[src/rtl/alu_pkg.sv]
// alu_pkg: shared types and helpers for the sequential ALU.
// ALU_MUL_EN controls whether MUL is treated as a multi-cycle operation.
package alu_pkg;

  typedef enum logic [3:0] {
    OP_ADD   = 4'd0,
    OP_SUB   = 4'd1,
    OP_AND   = 4'd2,
    OP_OR    = 4'd3,
    OP_XOR   = 4'd4,
    OP_NOT   = 4'd5,
    OP_SHL   = 4'd6,
    OP_SHR   = 4'd7,
    OP_SAR   = 4'd8,
    OP_ROL   = 4'd9,
    OP_ROR   = 4'd10,
    OP_INC   = 4'd11,
    OP_DEC   = 4'd12,
    OP_CMP   = 4'd13,
    OP_MUL   = 4'd14,
    OP_PASSB = 4'd15
  } aluOp_e;

  typedef enum logic [1:0] {
    IDLE,
    SHIFT,
    MUL,
    DONE
  } aluState_e;

  function automatic logic isShift(aluOp_e op);
    return op inside {OP_SHL, OP_SHR, OP_SAR, OP_ROL, OP_ROR};
  endfunction

  function automatic logic isMultiCycle(aluOp_e op);
`ifdef ALU_MUL_EN
    return isShift(op) || (op == OP_MUL);
`else
    return isShift(op);
`endif
  endfunction

endpackage

[src/rtl/alu_mul_seq.sv]
// alu_mul_seq: unsigned shift-add multiplier.
// Bit 0 of the multiplier is consumed on the start edge, the remaining
// WIDTH-1 bits on the following edges; busy drops once the product is final.
module alu_mul_seq #(
  parameter int WIDTH = 4
) (
  input  logic                 clk,
  input  logic                 rstN,
  input  logic                 start,
  input  logic [WIDTH-1:0]     a,
  input  logic [WIDTH-1:0]     b,
  output logic                 busy,
  output logic [2*WIDTH-1:0]   product
);

  localparam int CW = $clog2(WIDTH + 1);

  logic [2*WIDTH-1:0] acc_q;
  logic [2*WIDTH-1:0] mcand_q;
  logic [WIDTH-1:0]   mplier_q;
  logic [CW-1:0]      cnt_q;
  logic               busy_q;

  // Load operands (folding in multiplier bit 0), then add-and-shift one bit per cycle
  always_ff @(posedge clk or negedge rstN) begin
    if (!rstN) begin
      acc_q    <= '0;
      mcand_q  <= '0;
      mplier_q <= '0;
      cnt_q    <= '0;
      busy_q   <= 1'b0;
    end else if (start) begin
      acc_q    <= b[0] ? {{WIDTH{1'b0}}, a} : '0;
      mcand_q  <= {{(WIDTH-1){1'b0}}, a, 1'b0};
      mplier_q <= b >> 1;
      cnt_q    <= CW'(WIDTH - 1);
      busy_q   <= 1'b1;
    end else if (busy_q) begin
      if (mplier_q[0]) acc_q <= acc_q + mcand_q;
      mcand_q  <= mcand_q << 1;
      mplier_q <= mplier_q >> 1;
      cnt_q    <= cnt_q - CW'(1);
      if (cnt_q == CW'(1)) busy_q <= 1'b0;
    end
  end

  assign busy    = busy_q;
  assign product = acc_q;

endmodule

[src/rtl/alu_seq.sv]
// alu_seq: registered ALU with valid/ready handshakes on both sides.
// Shifts iterate one bit per cycle; MUL exists only when ALU_MUL_EN is
// defined, otherwise opCode 14 completes at once and flags illegal.
module alu_seq
  import alu_pkg::*;
#(
  parameter int WIDTH = 4,
  parameter int SHW   = $clog2(WIDTH)
) (
  input  logic             clk,
  input  logic             rstN,
  input  logic             inValid,
  output logic             inReady,
  input  logic [3:0]       opCode,
  input  logic [WIDTH-1:0] a,
  input  logic [WIDTH-1:0] b,
  output logic             outValid,
  input  logic             outReady,
  output logic [WIDTH-1:0] aOut,
  output logic             overFlow,
  output logic             carry,
  output logic             zero,
  output logic             negative,
  output logic             illegal
);

  localparam int MSB = WIDTH - 1;

  aluState_e        state_q, state_d;
  aluOp_e           op_q, opIn;
  logic [WIDTH-1:0] work_q;
  logic [SHW-1:0]   cnt_q;
  logic [WIDTH-1:0] aOut_q;
  logic             overFlow_q, carry_q, zero_q, negative_q, illegal_q;

  logic             accept;
  logic [SHW-1:0]   shAmt;
  logic [WIDTH:0]   sum, diff, incRes, decRes;
  logic [WIDTH-1:0] res;
  logic             resV, resC, resZ, resN, resIll;
  logic [WIDTH-1:0] shNext;
  logic             shOut;

  assign opIn   = aluOp_e'(opCode);
  assign shAmt  = b[SHW-1:0];
  assign accept = inValid && inReady;

`ifdef ALU_MUL_EN
  logic               mulStart, mulBusy;
  logic [2*WIDTH-1:0] product;

  assign mulStart = accept && (opIn == OP_MUL);

  alu_mul_seq #(.WIDTH(WIDTH)) uMul (
    .clk     (clk),
    .rstN    (rstN),
    .start   (mulStart),
    .a       (a),
    .b       (b),
    .busy    (mulBusy),
    .product (product)
  );
`endif

  // Single-cycle result and flags straight from the input operands
  always_comb begin
    sum    = {1'b0, a} + {1'b0, b};
    diff   = {1'b0, a} - {1'b0, b};
    incRes = {1'b0, a} + (WIDTH+1)'(1);
    decRes = {1'b0, a} - (WIDTH+1)'(1);
    res    = a;
    resC   = 1'b0;
    resV   = 1'b0;
    resIll = 1'b0;
    case (opIn)
      OP_ADD: begin
        res  = sum[MSB:0];
        resC = sum[WIDTH];
        resV = (a[MSB] == b[MSB]) && (sum[MSB] != a[MSB]);
      end
      OP_SUB, OP_CMP: begin
        res  = (opIn == OP_SUB) ? diff[MSB:0] : a;
        resC = diff[WIDTH];
        resV = (a[MSB] != b[MSB]) && (diff[MSB] != a[MSB]);
      end
      OP_AND:   res = a & b;
      OP_OR:    res = a | b;
      OP_XOR:   res = a ^ b;
      OP_NOT:   res = ~a;
      OP_PASSB: res = b;
      OP_INC: begin
        res  = incRes[MSB:0];
        resC = incRes[WIDTH];
        resV = !a[MSB] && incRes[MSB];
      end
      OP_DEC: begin
        res  = decRes[MSB:0];
        resC = decRes[WIDTH];
        resV = a[MSB] && !decRes[MSB];
      end
      OP_MUL: begin
        res = '0;
`ifndef ALU_MUL_EN
        resIll = 1'b1;
`endif
      end
      default: res = a;
    endcase
    resZ = (res == '0);
    resN = res[MSB];
    if (opIn == OP_CMP) begin
      resZ = (diff[MSB:0] == '0);
      resN = diff[MSB];
    end
    if (resIll) begin
      resZ = 1'b0;
      resN = 1'b0;
    end
  end

  // One-bit shift/rotate step on the working register
  always_comb begin
    shNext = work_q;
    shOut  = 1'b0;
    case (op_q)
      OP_SHL: begin shOut = work_q[MSB]; shNext = {work_q[MSB-1:0], 1'b0};        end
      OP_SHR: begin shOut = work_q[0];   shNext = {1'b0, work_q[MSB:1]};          end
      OP_SAR: begin shOut = work_q[0];   shNext = {work_q[MSB], work_q[MSB:1]};   end
      OP_ROL: begin shOut = work_q[MSB]; shNext = {work_q[MSB-1:0], work_q[MSB]}; end
      OP_ROR: begin shOut = work_q[0];   shNext = {work_q[0], work_q[MSB:1]};     end
      default: ;
    endcase
  end

  // FSM state register
  always_ff @(posedge clk or negedge rstN) begin
    if (!rstN) state_q <= IDLE;
    else       state_q <= state_d;
  end

  // FSM next-state: zero-amount shifts complete immediately like logic ops
  always_comb begin
    state_d = state_q;
    case (state_q)
      IDLE: begin
        if (accept) begin
          if (isMultiCycle(opIn) && !(isShift(opIn) && shAmt == '0))
            state_d = isShift(opIn) ? SHIFT : MUL;
          else
            state_d = DONE;
        end
      end
      SHIFT: if (cnt_q == SHW'(1)) state_d = DONE;
      MUL: begin
`ifdef ALU_MUL_EN
        if (!mulBusy) state_d = DONE;
`else
        state_d = IDLE;
`endif
      end
      DONE: if (outReady) state_d = IDLE;
      default: state_d = IDLE;
    endcase
  end

  // FSM outputs: handshake signals decoded from the current state
  always_comb begin
    inReady  = (state_q == IDLE);
    outValid = (state_q == DONE);
  end

  // Operand latching, shift iteration and result/flag capture on entry to DONE
  always_ff @(posedge clk or negedge rstN) begin
    if (!rstN) begin
      op_q       <= OP_ADD;
      work_q     <= '0;
      cnt_q      <= '0;
      aOut_q     <= '0;
      overFlow_q <= 1'b0;
      carry_q    <= 1'b0;
      zero_q     <= 1'b0;
      negative_q <= 1'b0;
      illegal_q  <= 1'b0;
    end else begin
      case (state_q)
        IDLE: begin
          if (accept) begin
            op_q   <= opIn;
            work_q <= a;
            cnt_q  <= shAmt;
            if (state_d == DONE) begin
              aOut_q     <= res;
              overFlow_q <= resV;
              carry_q    <= resC;
              zero_q     <= resZ;
              negative_q <= resN;
              illegal_q  <= resIll;
            end
          end
        end
        SHIFT: begin
          work_q <= shNext;
          cnt_q  <= cnt_q - SHW'(1);
          if (cnt_q == SHW'(1)) begin
            aOut_q     <= shNext;
            overFlow_q <= 1'b0;
            carry_q    <= shOut;
            zero_q     <= (shNext == '0);
            negative_q <= shNext[MSB];
            illegal_q  <= 1'b0;
          end
        end
        MUL: begin
`ifdef ALU_MUL_EN
          if (!mulBusy) begin
            aOut_q     <= product[MSB:0];
            overFlow_q <= |product[2*WIDTH-1:WIDTH];
            carry_q    <= 1'b0;
            zero_q     <= (product[MSB:0] == '0);
            negative_q <= product[MSB];
            illegal_q  <= 1'b0;
          end
`endif
        end
        default: ;
      endcase
    end
  end

  assign aOut     = aOut_q;
  assign overFlow = overFlow_q;
  assign carry    = carry_q;
  assign zero     = zero_q;
  assign negative = negative_q;
  assign illegal  = illegal_q;

endmodule

[config.mk]
export PLATFORM = asap7
export DESIGN_NAME = alu_seq
export DESIGN_NICKNAME = d
export VERILOG_FILES = /design/src/rtl/alu_pkg.sv /design/src/rtl/alu_mul_seq.sv /design/src/rtl/alu_seq.sv
export SDC_FILE = /design/constraint.sdc
export NUM_CORES = 1
export LEC_CHECK = 0
export ABC_CLOCK_PERIOD_IN_PS = 380
export BUFFER_PORTS_ARGS = -buffer_cell BUFx4_ASAP7_75t_R
export CAP_MARGIN = 20
export CORE_ASPECT_RATIO = 0.5
export CORE_UTILIZATION = 65
export CORNER = BC
export CTS_BUF_LIST = BUFx16f_ASAP7_75t_R
export DETAILED_ROUTE_END_ITERATION = 10
export PLACE_DENSITY = 0.95
export SLEW_MARGIN = 15
export SYNTH_ARGS = -nofsm -noshare
export SYNTH_HDL_FRONTEND = slang
export SYNTH_SLANG_ARGS = --single-unit
[constraint.sdc]
# times in ps, capacitances in fF
create_clock -name clk -period 380 [get_ports clk]
set_input_delay 19 -clock clk [delete_from_list [all_inputs] [get_ports clk]]
set_output_delay 19 -clock clk [all_outputs]
set_load 2 [all_outputs]
==> results of run 1 <==
==> cells by family after synthesis <==
kind of cell / Yosys count
and+or+nand+nor: 114
adders and majority gates: 5
AOI/OAI and AO/OA: 89
buffers and inverters: 50
DFF: 21
other: 1
xor gates and xnor gates: 8
==> metal layers <==
layer  track usage (%)  up-vias
M4                1.69       49
M6                   0        0
M1                   -     1094
M3                23.2      352
M5                3.48        4
M2                26.8     1542
M7                   0        -
==> report_power, final <==
part | internal [mW] | switching (mW)
Combinational | 0.170 | 0.172
Sequential | 0.128 | 0.0366
Clock | 0.0727 | 0.0324
Total | 0.371 | 0.241
==> registers in the layout, indices dropped and copies added (netlist names), 2 cells and up <==
register  count
aOut          4
cnt_q         2
op_q          4
state_q       2
work_q        4
==> cells in the mapped netlist (2+ instances only) <==
cell type / n / area share [%]
AND3x1: 17 / 4.3
MAJx2: 3 / 1.1
XNOR2x2: 4 / 1.9
DFFASRHQNx1: 21 / 23
OA21x2: 9 / 2.7
OR3x1: 13 / 3.3
BUFx4f: 3 / 1.0
AO21x1: 28 / 7.1
OAI22x1: 5 / 2.1
AO211x2: 2 / 1.4
NAND3x1: 2 / 0.93
OA211x2: 9 / 3.0
NAND2x1: 20 / 5.1
AOI21x1: 6 / 2.0
AOI22x1: 2 / 0.85
XOR2x2: 3 / 1.4
AO32x1: 8 / 2.7
AO22x1: 2 / 0.76
BUFx2: 9 / 1.9
FAx1: 2 / 1.2
NOR3x1: 2 / 0.93
OR2x2: 5 / 1.3
AND5x1: 4 / 1.4
AND2x2: 18 / 4.6
BUFx6f: 2 / 0.85
AND4x1: 7 / 2.1
BUFx3: 3 / 0.76
NOR2x1: 11 / 2.8
OAI21x1: 3 / 1.0
OR4x1: 10 / 3.0
INVx1: 32 / 4.1
AOI211x1: 3 / 1.5
AO221x1: 10 / 4.2
==> worst max-delay path, cell delays in order, from the launching register on <==
cell and delay (ps):
DFFASRHQNx1 67, AND2x2 33, NAND2x1 29, AOI21x1 25, AOI21x1 36, AO211x2 26, OA222x2 25
==> worst paths after layout <==
| path | endpoint | slack, ps | from |
|---|---|---|---|
| hold / removal | cnt_q[1]$_DFFE_PN0P_ | 7 | rstN |
| hold reg to reg | carry$_DFFE_PN0P_ | 40 | carry$_DFFE_PN0P_ |
| max in group asynchronous | op_q[3]$_DFFE_PN0P_ | 358 | rstN |
| setup / recovery | zero$_DFFE_PN0P_ | 122 | state_q[1]$_DFF_PN0_ |
| setup reg to reg | zero$_DFFE_PN0P_ | 122 | state_q[1]$_DFF_PN0_ |
| min in group clk | state_q[0]$_DFF_PN0_ | 14 | outReady |
==> final cells by class <==
cell class	instances	area (um^2)
fillers	252	11.3
well taps	36	1.05
clock inverters	1	0.0437
repair buffers	27	2.73
tie cells	21	0.919
inverters	33	1.46
flip-flops and latches	21	7.96
clock buffers	3	0.962
multi-input cells	216	23.5
==> what timing repair did <==
| item | in CTS | in global routing |
|---|---|---|
| hold buffers | 1 | 0 |
| endpoints found under the hold margin | 21 | 0 |
| setup endpoints to repair | 0 | 0 |
==> metrics by stage <==
stage	std cells	worst slack, ps
after floorplan	308	127
after CTS	358	128
final	358	122
after detailed placement	353	99.2
after global placement	353	105
after global routing	358	117
==> impl_metrics.env, run 1 <==
export IMPL_fp_dieW_um=12.3
export IMPL_cts_buffers=3
export IMPL_drive_gt1_share_pct=28.0
export IMPL_first_pass_iters=4
export IMPL_final_common_cell="INVx1"
export IMPL_ant_nets=0
export IMPL_rr_worst_depth=6
export IMPL_run_status="complete, no violations"
export IMPL_crit_type="reg -> reg"
export IMPL_powerDensity_nw_per_um2=15900
export IMPL_port_buffer_count=26
export IMPL_cp_start_kind="flop"
export IMPL_grt_pass1_wl_um=1300
export IMPL_drtIter0Drc=117
export IMPL_finalNetCount=341
export IMPL_cts_tree="built"
export IMPL_io_pins=27
export IMPL_hp_class="in -> async"
export IMPL_final_cell_mix="INVx1 (33), AO21x1 (28), BUFx4 (26)"
export IMPL_synth_comb_area_leader="simple AND/OR/NAND/NOR gates"
export IMPL_die_h_um=7.15
export IMPL_synth_fa_ha_area_share_pct=2.33
export IMPL_yosys_warnings=1
export IMPL_area_growth_pct=11.9
export IMPL_endpoint_kind="flop"
export IMPL_remaining_drc_errors=0
export IMPL_finalSetupTns_ps=0
export IMPL_synthXorXnorAreaFrac_pct=3.76
export IMPL_dieArea_um2=87.9
export IMPL_rsz0062_at_grt="false"
export IMPL_ys_seq_elements=21
export IMPL_grt_pass1_vias=2659
export IMPL_synthSimpleGateAreaFrac_pct=31.6
export IMPL_syn_area_per_cell_um2=0.120
export IMPL_ys_types=43
export IMPL_finalSetupViolations=0
export IMPL_fin_crit_sh_pct=67.9
export IMPL_synth_seq_area_share_pct=23.1
export IMPL_slew_violations=0
export IMPL_peakVddDrop_mv=7.84
export IMPL_wl_m4_um=143
export IMPL_clock_path_buffers=2
export IMPL_placed_cell_area_um2=37.5
export IMPL_numClockSinks=21
export IMPL_ctsResizeCount=0
export IMPL_cp_required_ps=396
export IMPL_totalWireLength_um=804
export IMPL_wl_m2_um=236
export IMPL_worst_pin_slew_ps=71.7
export IMPL_cts_root_buffer="BUFx16f"
export IMPL_clock_skew_ps=2.25
export IMPL_synthArstFlopShare_pct=100
export IMPL_vias=3041
export IMPL_rows=18
export IMPL_relSlewSlack_pct=77.6
export IMPL_timing_hold_ws_ps=7.29
export IMPL_fmax_mhz=3880
export IMPL_grt_usage_pct=11.4
export IMPL_dr_wl_m3_um=391
export IMPL_start_util_pct=69.2
export IMPL_synth_compound_area_share_pct=30.3
export IMPL_dpl_hpwl_um=594
export IMPL_top_layer="M6"
export IMPL_power_total_mw=0.612
export IMPL_worstSkewPairLatency_ps=29
export IMPL_post_route_util_pct=77.4
export IMPL_clkTransAtPathRegs_ps=9
export IMPL_htreeDepth=1
export IMPL_antennaDiodeCount=0
export IMPL_critPathMaxFanout=11
export IMPL_ys_flop_type="DFFASRHQNx1"
export IMPL_place_congestion=0.593
export IMPL_grt_overflow=0
export IMPL_cap_violations=0
export IMPL_post_cts_setup_buffer_count=0
export IMPL_synthCells=288
export IMPL_core_um2=49.9
export IMPL_wl_per_cell_um=2.25
export IMPL_worstPathArrival_ps=274
export IMPL_final_area_um2=38.6
export IMPL_leakagePower_nw=22.4
export IMPL_final_hold_violation_count=0
export IMPL_synthesis_area_um2=34.5
export IMPL_fin_crit_ps=258
export IMPL_vias_per_cell=8.49
export IMPL_grt_max_degree=22
Note: power is estimated with default switching activity, not from simulation.
==> inputs of run 2 (changes only) <==
--- a/config.mk
+++ b/config.mk
@@ -5,15 +5,15 @@
 export SDC_FILE = /design/constraint.sdc
 export NUM_CORES = 1
 export LEC_CHECK = 0
-export ABC_CLOCK_PERIOD_IN_PS = 380
+export ABC_CLOCK_PERIOD_IN_PS = 220
 export BUFFER_PORTS_ARGS = -buffer_cell BUFx4_ASAP7_75t_R
 export CAP_MARGIN = 20
 export CORE_ASPECT_RATIO = 0.5
-export CORE_UTILIZATION = 65
+export CORE_UTILIZATION = 54
 export CORNER = BC
 export CTS_BUF_LIST = BUFx16f_ASAP7_75t_R
 export DETAILED_ROUTE_END_ITERATION = 10
-export PLACE_DENSITY = 0.95
+export PLACE_DENSITY = 0.88
 export SLEW_MARGIN = 15
 export SYNTH_ARGS = -nofsm -noshare
 export SYNTH_HDL_FRONTEND = slang
==> constraint.sdc (replaced) <==
# times in ps, capacitances in fF
create_clock -name clk -period 220 [get_ports clk]
set_input_delay 11 -clock clk [delete_from_list [all_inputs] [get_ports clk]]
set_output_delay 11 -clock clk [all_outputs]
set_load 2 [all_outputs]
==> run 2 against run 1 <==
  * The run now ends with negative hold slack unresolved
  * First-iteration DRC count is 20% lower
  * Clock power grew 75%
  * Via count rose by 4.6%
  * Flip-flop and latch count is the same
  * Maximum frequency grew 20%
  * Core utilization is 8.5 points lower
  * Highest routed layer is now M5
  * Combinational power rose by 97%
  * Sequential share of layout area fell by 1.6 points
==> impl_metrics.env, run 2 (synthesis results as in run 1) <==
export IMPL_endpoint_kind="flop"
export IMPL_vias_per_cell=8.05
export IMPL_cts_tree="built"
export IMPL_violations="negative hold slack"
export IMPL_critPathMaxFanout=5
export IMPL_ant_nets=0
export IMPL_ff_latch_area_um2=7.96
export IMPL_crit_type="reg -> reg"
export IMPL_core_um2=60.7
export IMPL_vias=3181
export IMPL_cts_root_buffer="BUFx16f"
export IMPL_finalSetupViolations=0
export IMPL_final_hold_violation_count=3
export IMPL_drtIter0Drc=94
export IMPL_cts_buffers=3
export IMPL_fin_crit_sh_pct=98.1
export IMPL_wl_m2_um=279
export IMPL_first_pass_iters=4
export IMPL_fp_dieW_um=13.3
export IMPL_dr_wl_m3_um=442
export IMPL_final_cell_mix="BUFx3 (32), INVx1 (30), AO21x1 (28)"
export IMPL_worstSkewPairLatency_ps=29
export IMPL_p_int_mw=0.691
export IMPL_worst_pin_slew_ps=47.6
export IMPL_place_congestion=0.594
export IMPL_grt_usage_pct=10.5
export IMPL_seq_power_share_pct=24.1
export IMPL_remaining_drc_errors=0
export IMPL_p_sw_share_pct=38.9
export IMPL_hp_class="in -> async"
export IMPL_cp_required_ps=235
export IMPL_pre_cts_ws_ps=-14.4
export IMPL_run_status="finished with violations"
export IMPL_p_clk_share_pct=16.2
export IMPL_leakagePower_nw=25.2
export IMPL_cp_start_kind="flop"
export IMPL_drive_gt1_share_pct=36.1
export IMPL_fill_cells=288
export IMPL_antennaDiodeCount=0
export IMPL_powerDensity_nw_per_um2=27000
export IMPL_wl_per_cell_um=2.19
export IMPL_grt_pass1_wl_um=1390
export IMPL_io_pins=27
export IMPL_wl_m4_um=125
export IMPL_clock_path_buffers=2
export IMPL_p_comb_share_pct=59.6
export IMPL_port_buffer_count=26
export IMPL_worstPathArrival_ps=231
export IMPL_grt_pass1_vias=2915
export IMPL_rr_worst_depth=7
export IMPL_worstReg2RegStart="op_q[2]$_DFFE_PN0P_"
export IMPL_grt_max_degree=22
export IMPL_power_total_mw=1.13
export IMPL_power_switching_mw=0.439
export IMPL_cap_violations=0
export IMPL_multi_input_area_um2=23.5
export IMPL_setup_ws_ps=4.09
export IMPL_die_h_um=7.65
export IMPL_timing_hold_ws_ps=-1.48
export IMPL_relSlewSlack_pct=85.1
export IMPL_area_growth_pct=21.2
export IMPL_dieArea_um2=102
export IMPL_finalNetCount=374
export IMPL_rrSetupSlack_ps=4
export IMPL_totalWireLength_um=866
export IMPL_peakVddDrop_mv=16.3
export IMPL_grt_overflow=0
export IMPL_fmax_mhz=4630
export IMPL_final_common_cell="BUFx3"
export IMPL_fin_crit_ps=216
export IMPL_htreeDepth=1
export IMPL_clock_skew_ps=1.63
export IMPL_dpl_hpwl_um=658
export IMPL_start_util_pct=56.9
export IMPL_rsz0062_at_grt="false"
export IMPL_rows=20
export IMPL_reg2reg_to="zero$_DFFE_PN0P_"
export IMPL_numClockSinks=21
export IMPL_clkTransAtPathRegs_ps=9
export IMPL_slew_violations=0
[run 2: what timing repair did]
action / CTS / global route
setup buffers: 0 / 1
hold buffers: 1 / 0
endpoints found under the setup margin: 1 / 1
pin swaps: 0 / 0
hold endpoints to repair: 21 / 0
resized for setup: 1 / 1
gates cloned: 0 / 0
[run 2: per-layer routing]
metal	vias up	share of wire [%]	global-route usage (%)
M5	0	2.2	1.69
M7	-	0	0
M4	32	14	2.21
M2	1698	32	23.2
M3	292	51	23.6
M6	0	0	0
M1	1159	-	-
[run 2: critical path: stages, from the launching register on]
cell and delay, ps:
DFFASRHQNx1 47, INVx2 14, AND3x2 26, OR3x1 16, AND4x1 23, AND4x1 28, AO211x2 21, OA222x2 25
[run 2: worst max path at each step]
stage / to / depth (start not counted) / from
2_1_floorplan: zero$_DFFE_PN0P_ / 10 / a[0]
3_3_place_gp: zero$_DFFE_PN0P_ / 10 / b[0]
3_5_place_dp: zero$_DFFE_PN0P_ / 10 / b[0]
4_1_cts: zero$_DFFE_PN0P_ / 7 / op_q[2]$_DFFE_PN0P_
5_1_grt: zero$_DFFE_PN0P_ / 7 / op_q[1]$_DFFE_PN0P_
6_report: zero$_DFFE_PN0P_ / 7 / op_q[2]$_DFFE_PN0P_
[run 2: through the flow]
step	cells	hold slack [ps]	setup TNS [ps]	instance area (um^2)	utilization [%]
after floorplan	308	-5.90	-9.35	36.0	-
after detailed placement	389	20.0	-14.4	40.6	66.9
after CTS	394	0.649	0	41.7	68.8
after global placement	389	19.5	-11.5	40.6	66.9
after global routing	395	1.64	0	41.8	68.9
final	395	-1.48	0	41.8	68.9
[run 2: power by group through the flow]
stage | clock network, mW | registers, mW | logic [mW]
finish | 0.184 | 0.273 | 0.674
global route | 0.186 | 0.275 | 0.694
CTS | 0.183 | 0.272 | 0.661
detailed placement | 0 | 0.272 | 0.652
global placement | 0 | 0.271 | 0.639
floorplan | 0 | 0.270 | 0.492
[run 2: layout make-up]
class                           count  share of cell area [%]
Tie cell                           21                    2.20
Multi-Input combinational cell    216                    56.3
Clock buffer                        3                    2.30
Tap cell                           40                    2.79
Sequential cell                    21                    19.0
Inverter                           33                    3.66
Clock inverter                      1                   0.140
Timing Repair Buffer               60                    13.6
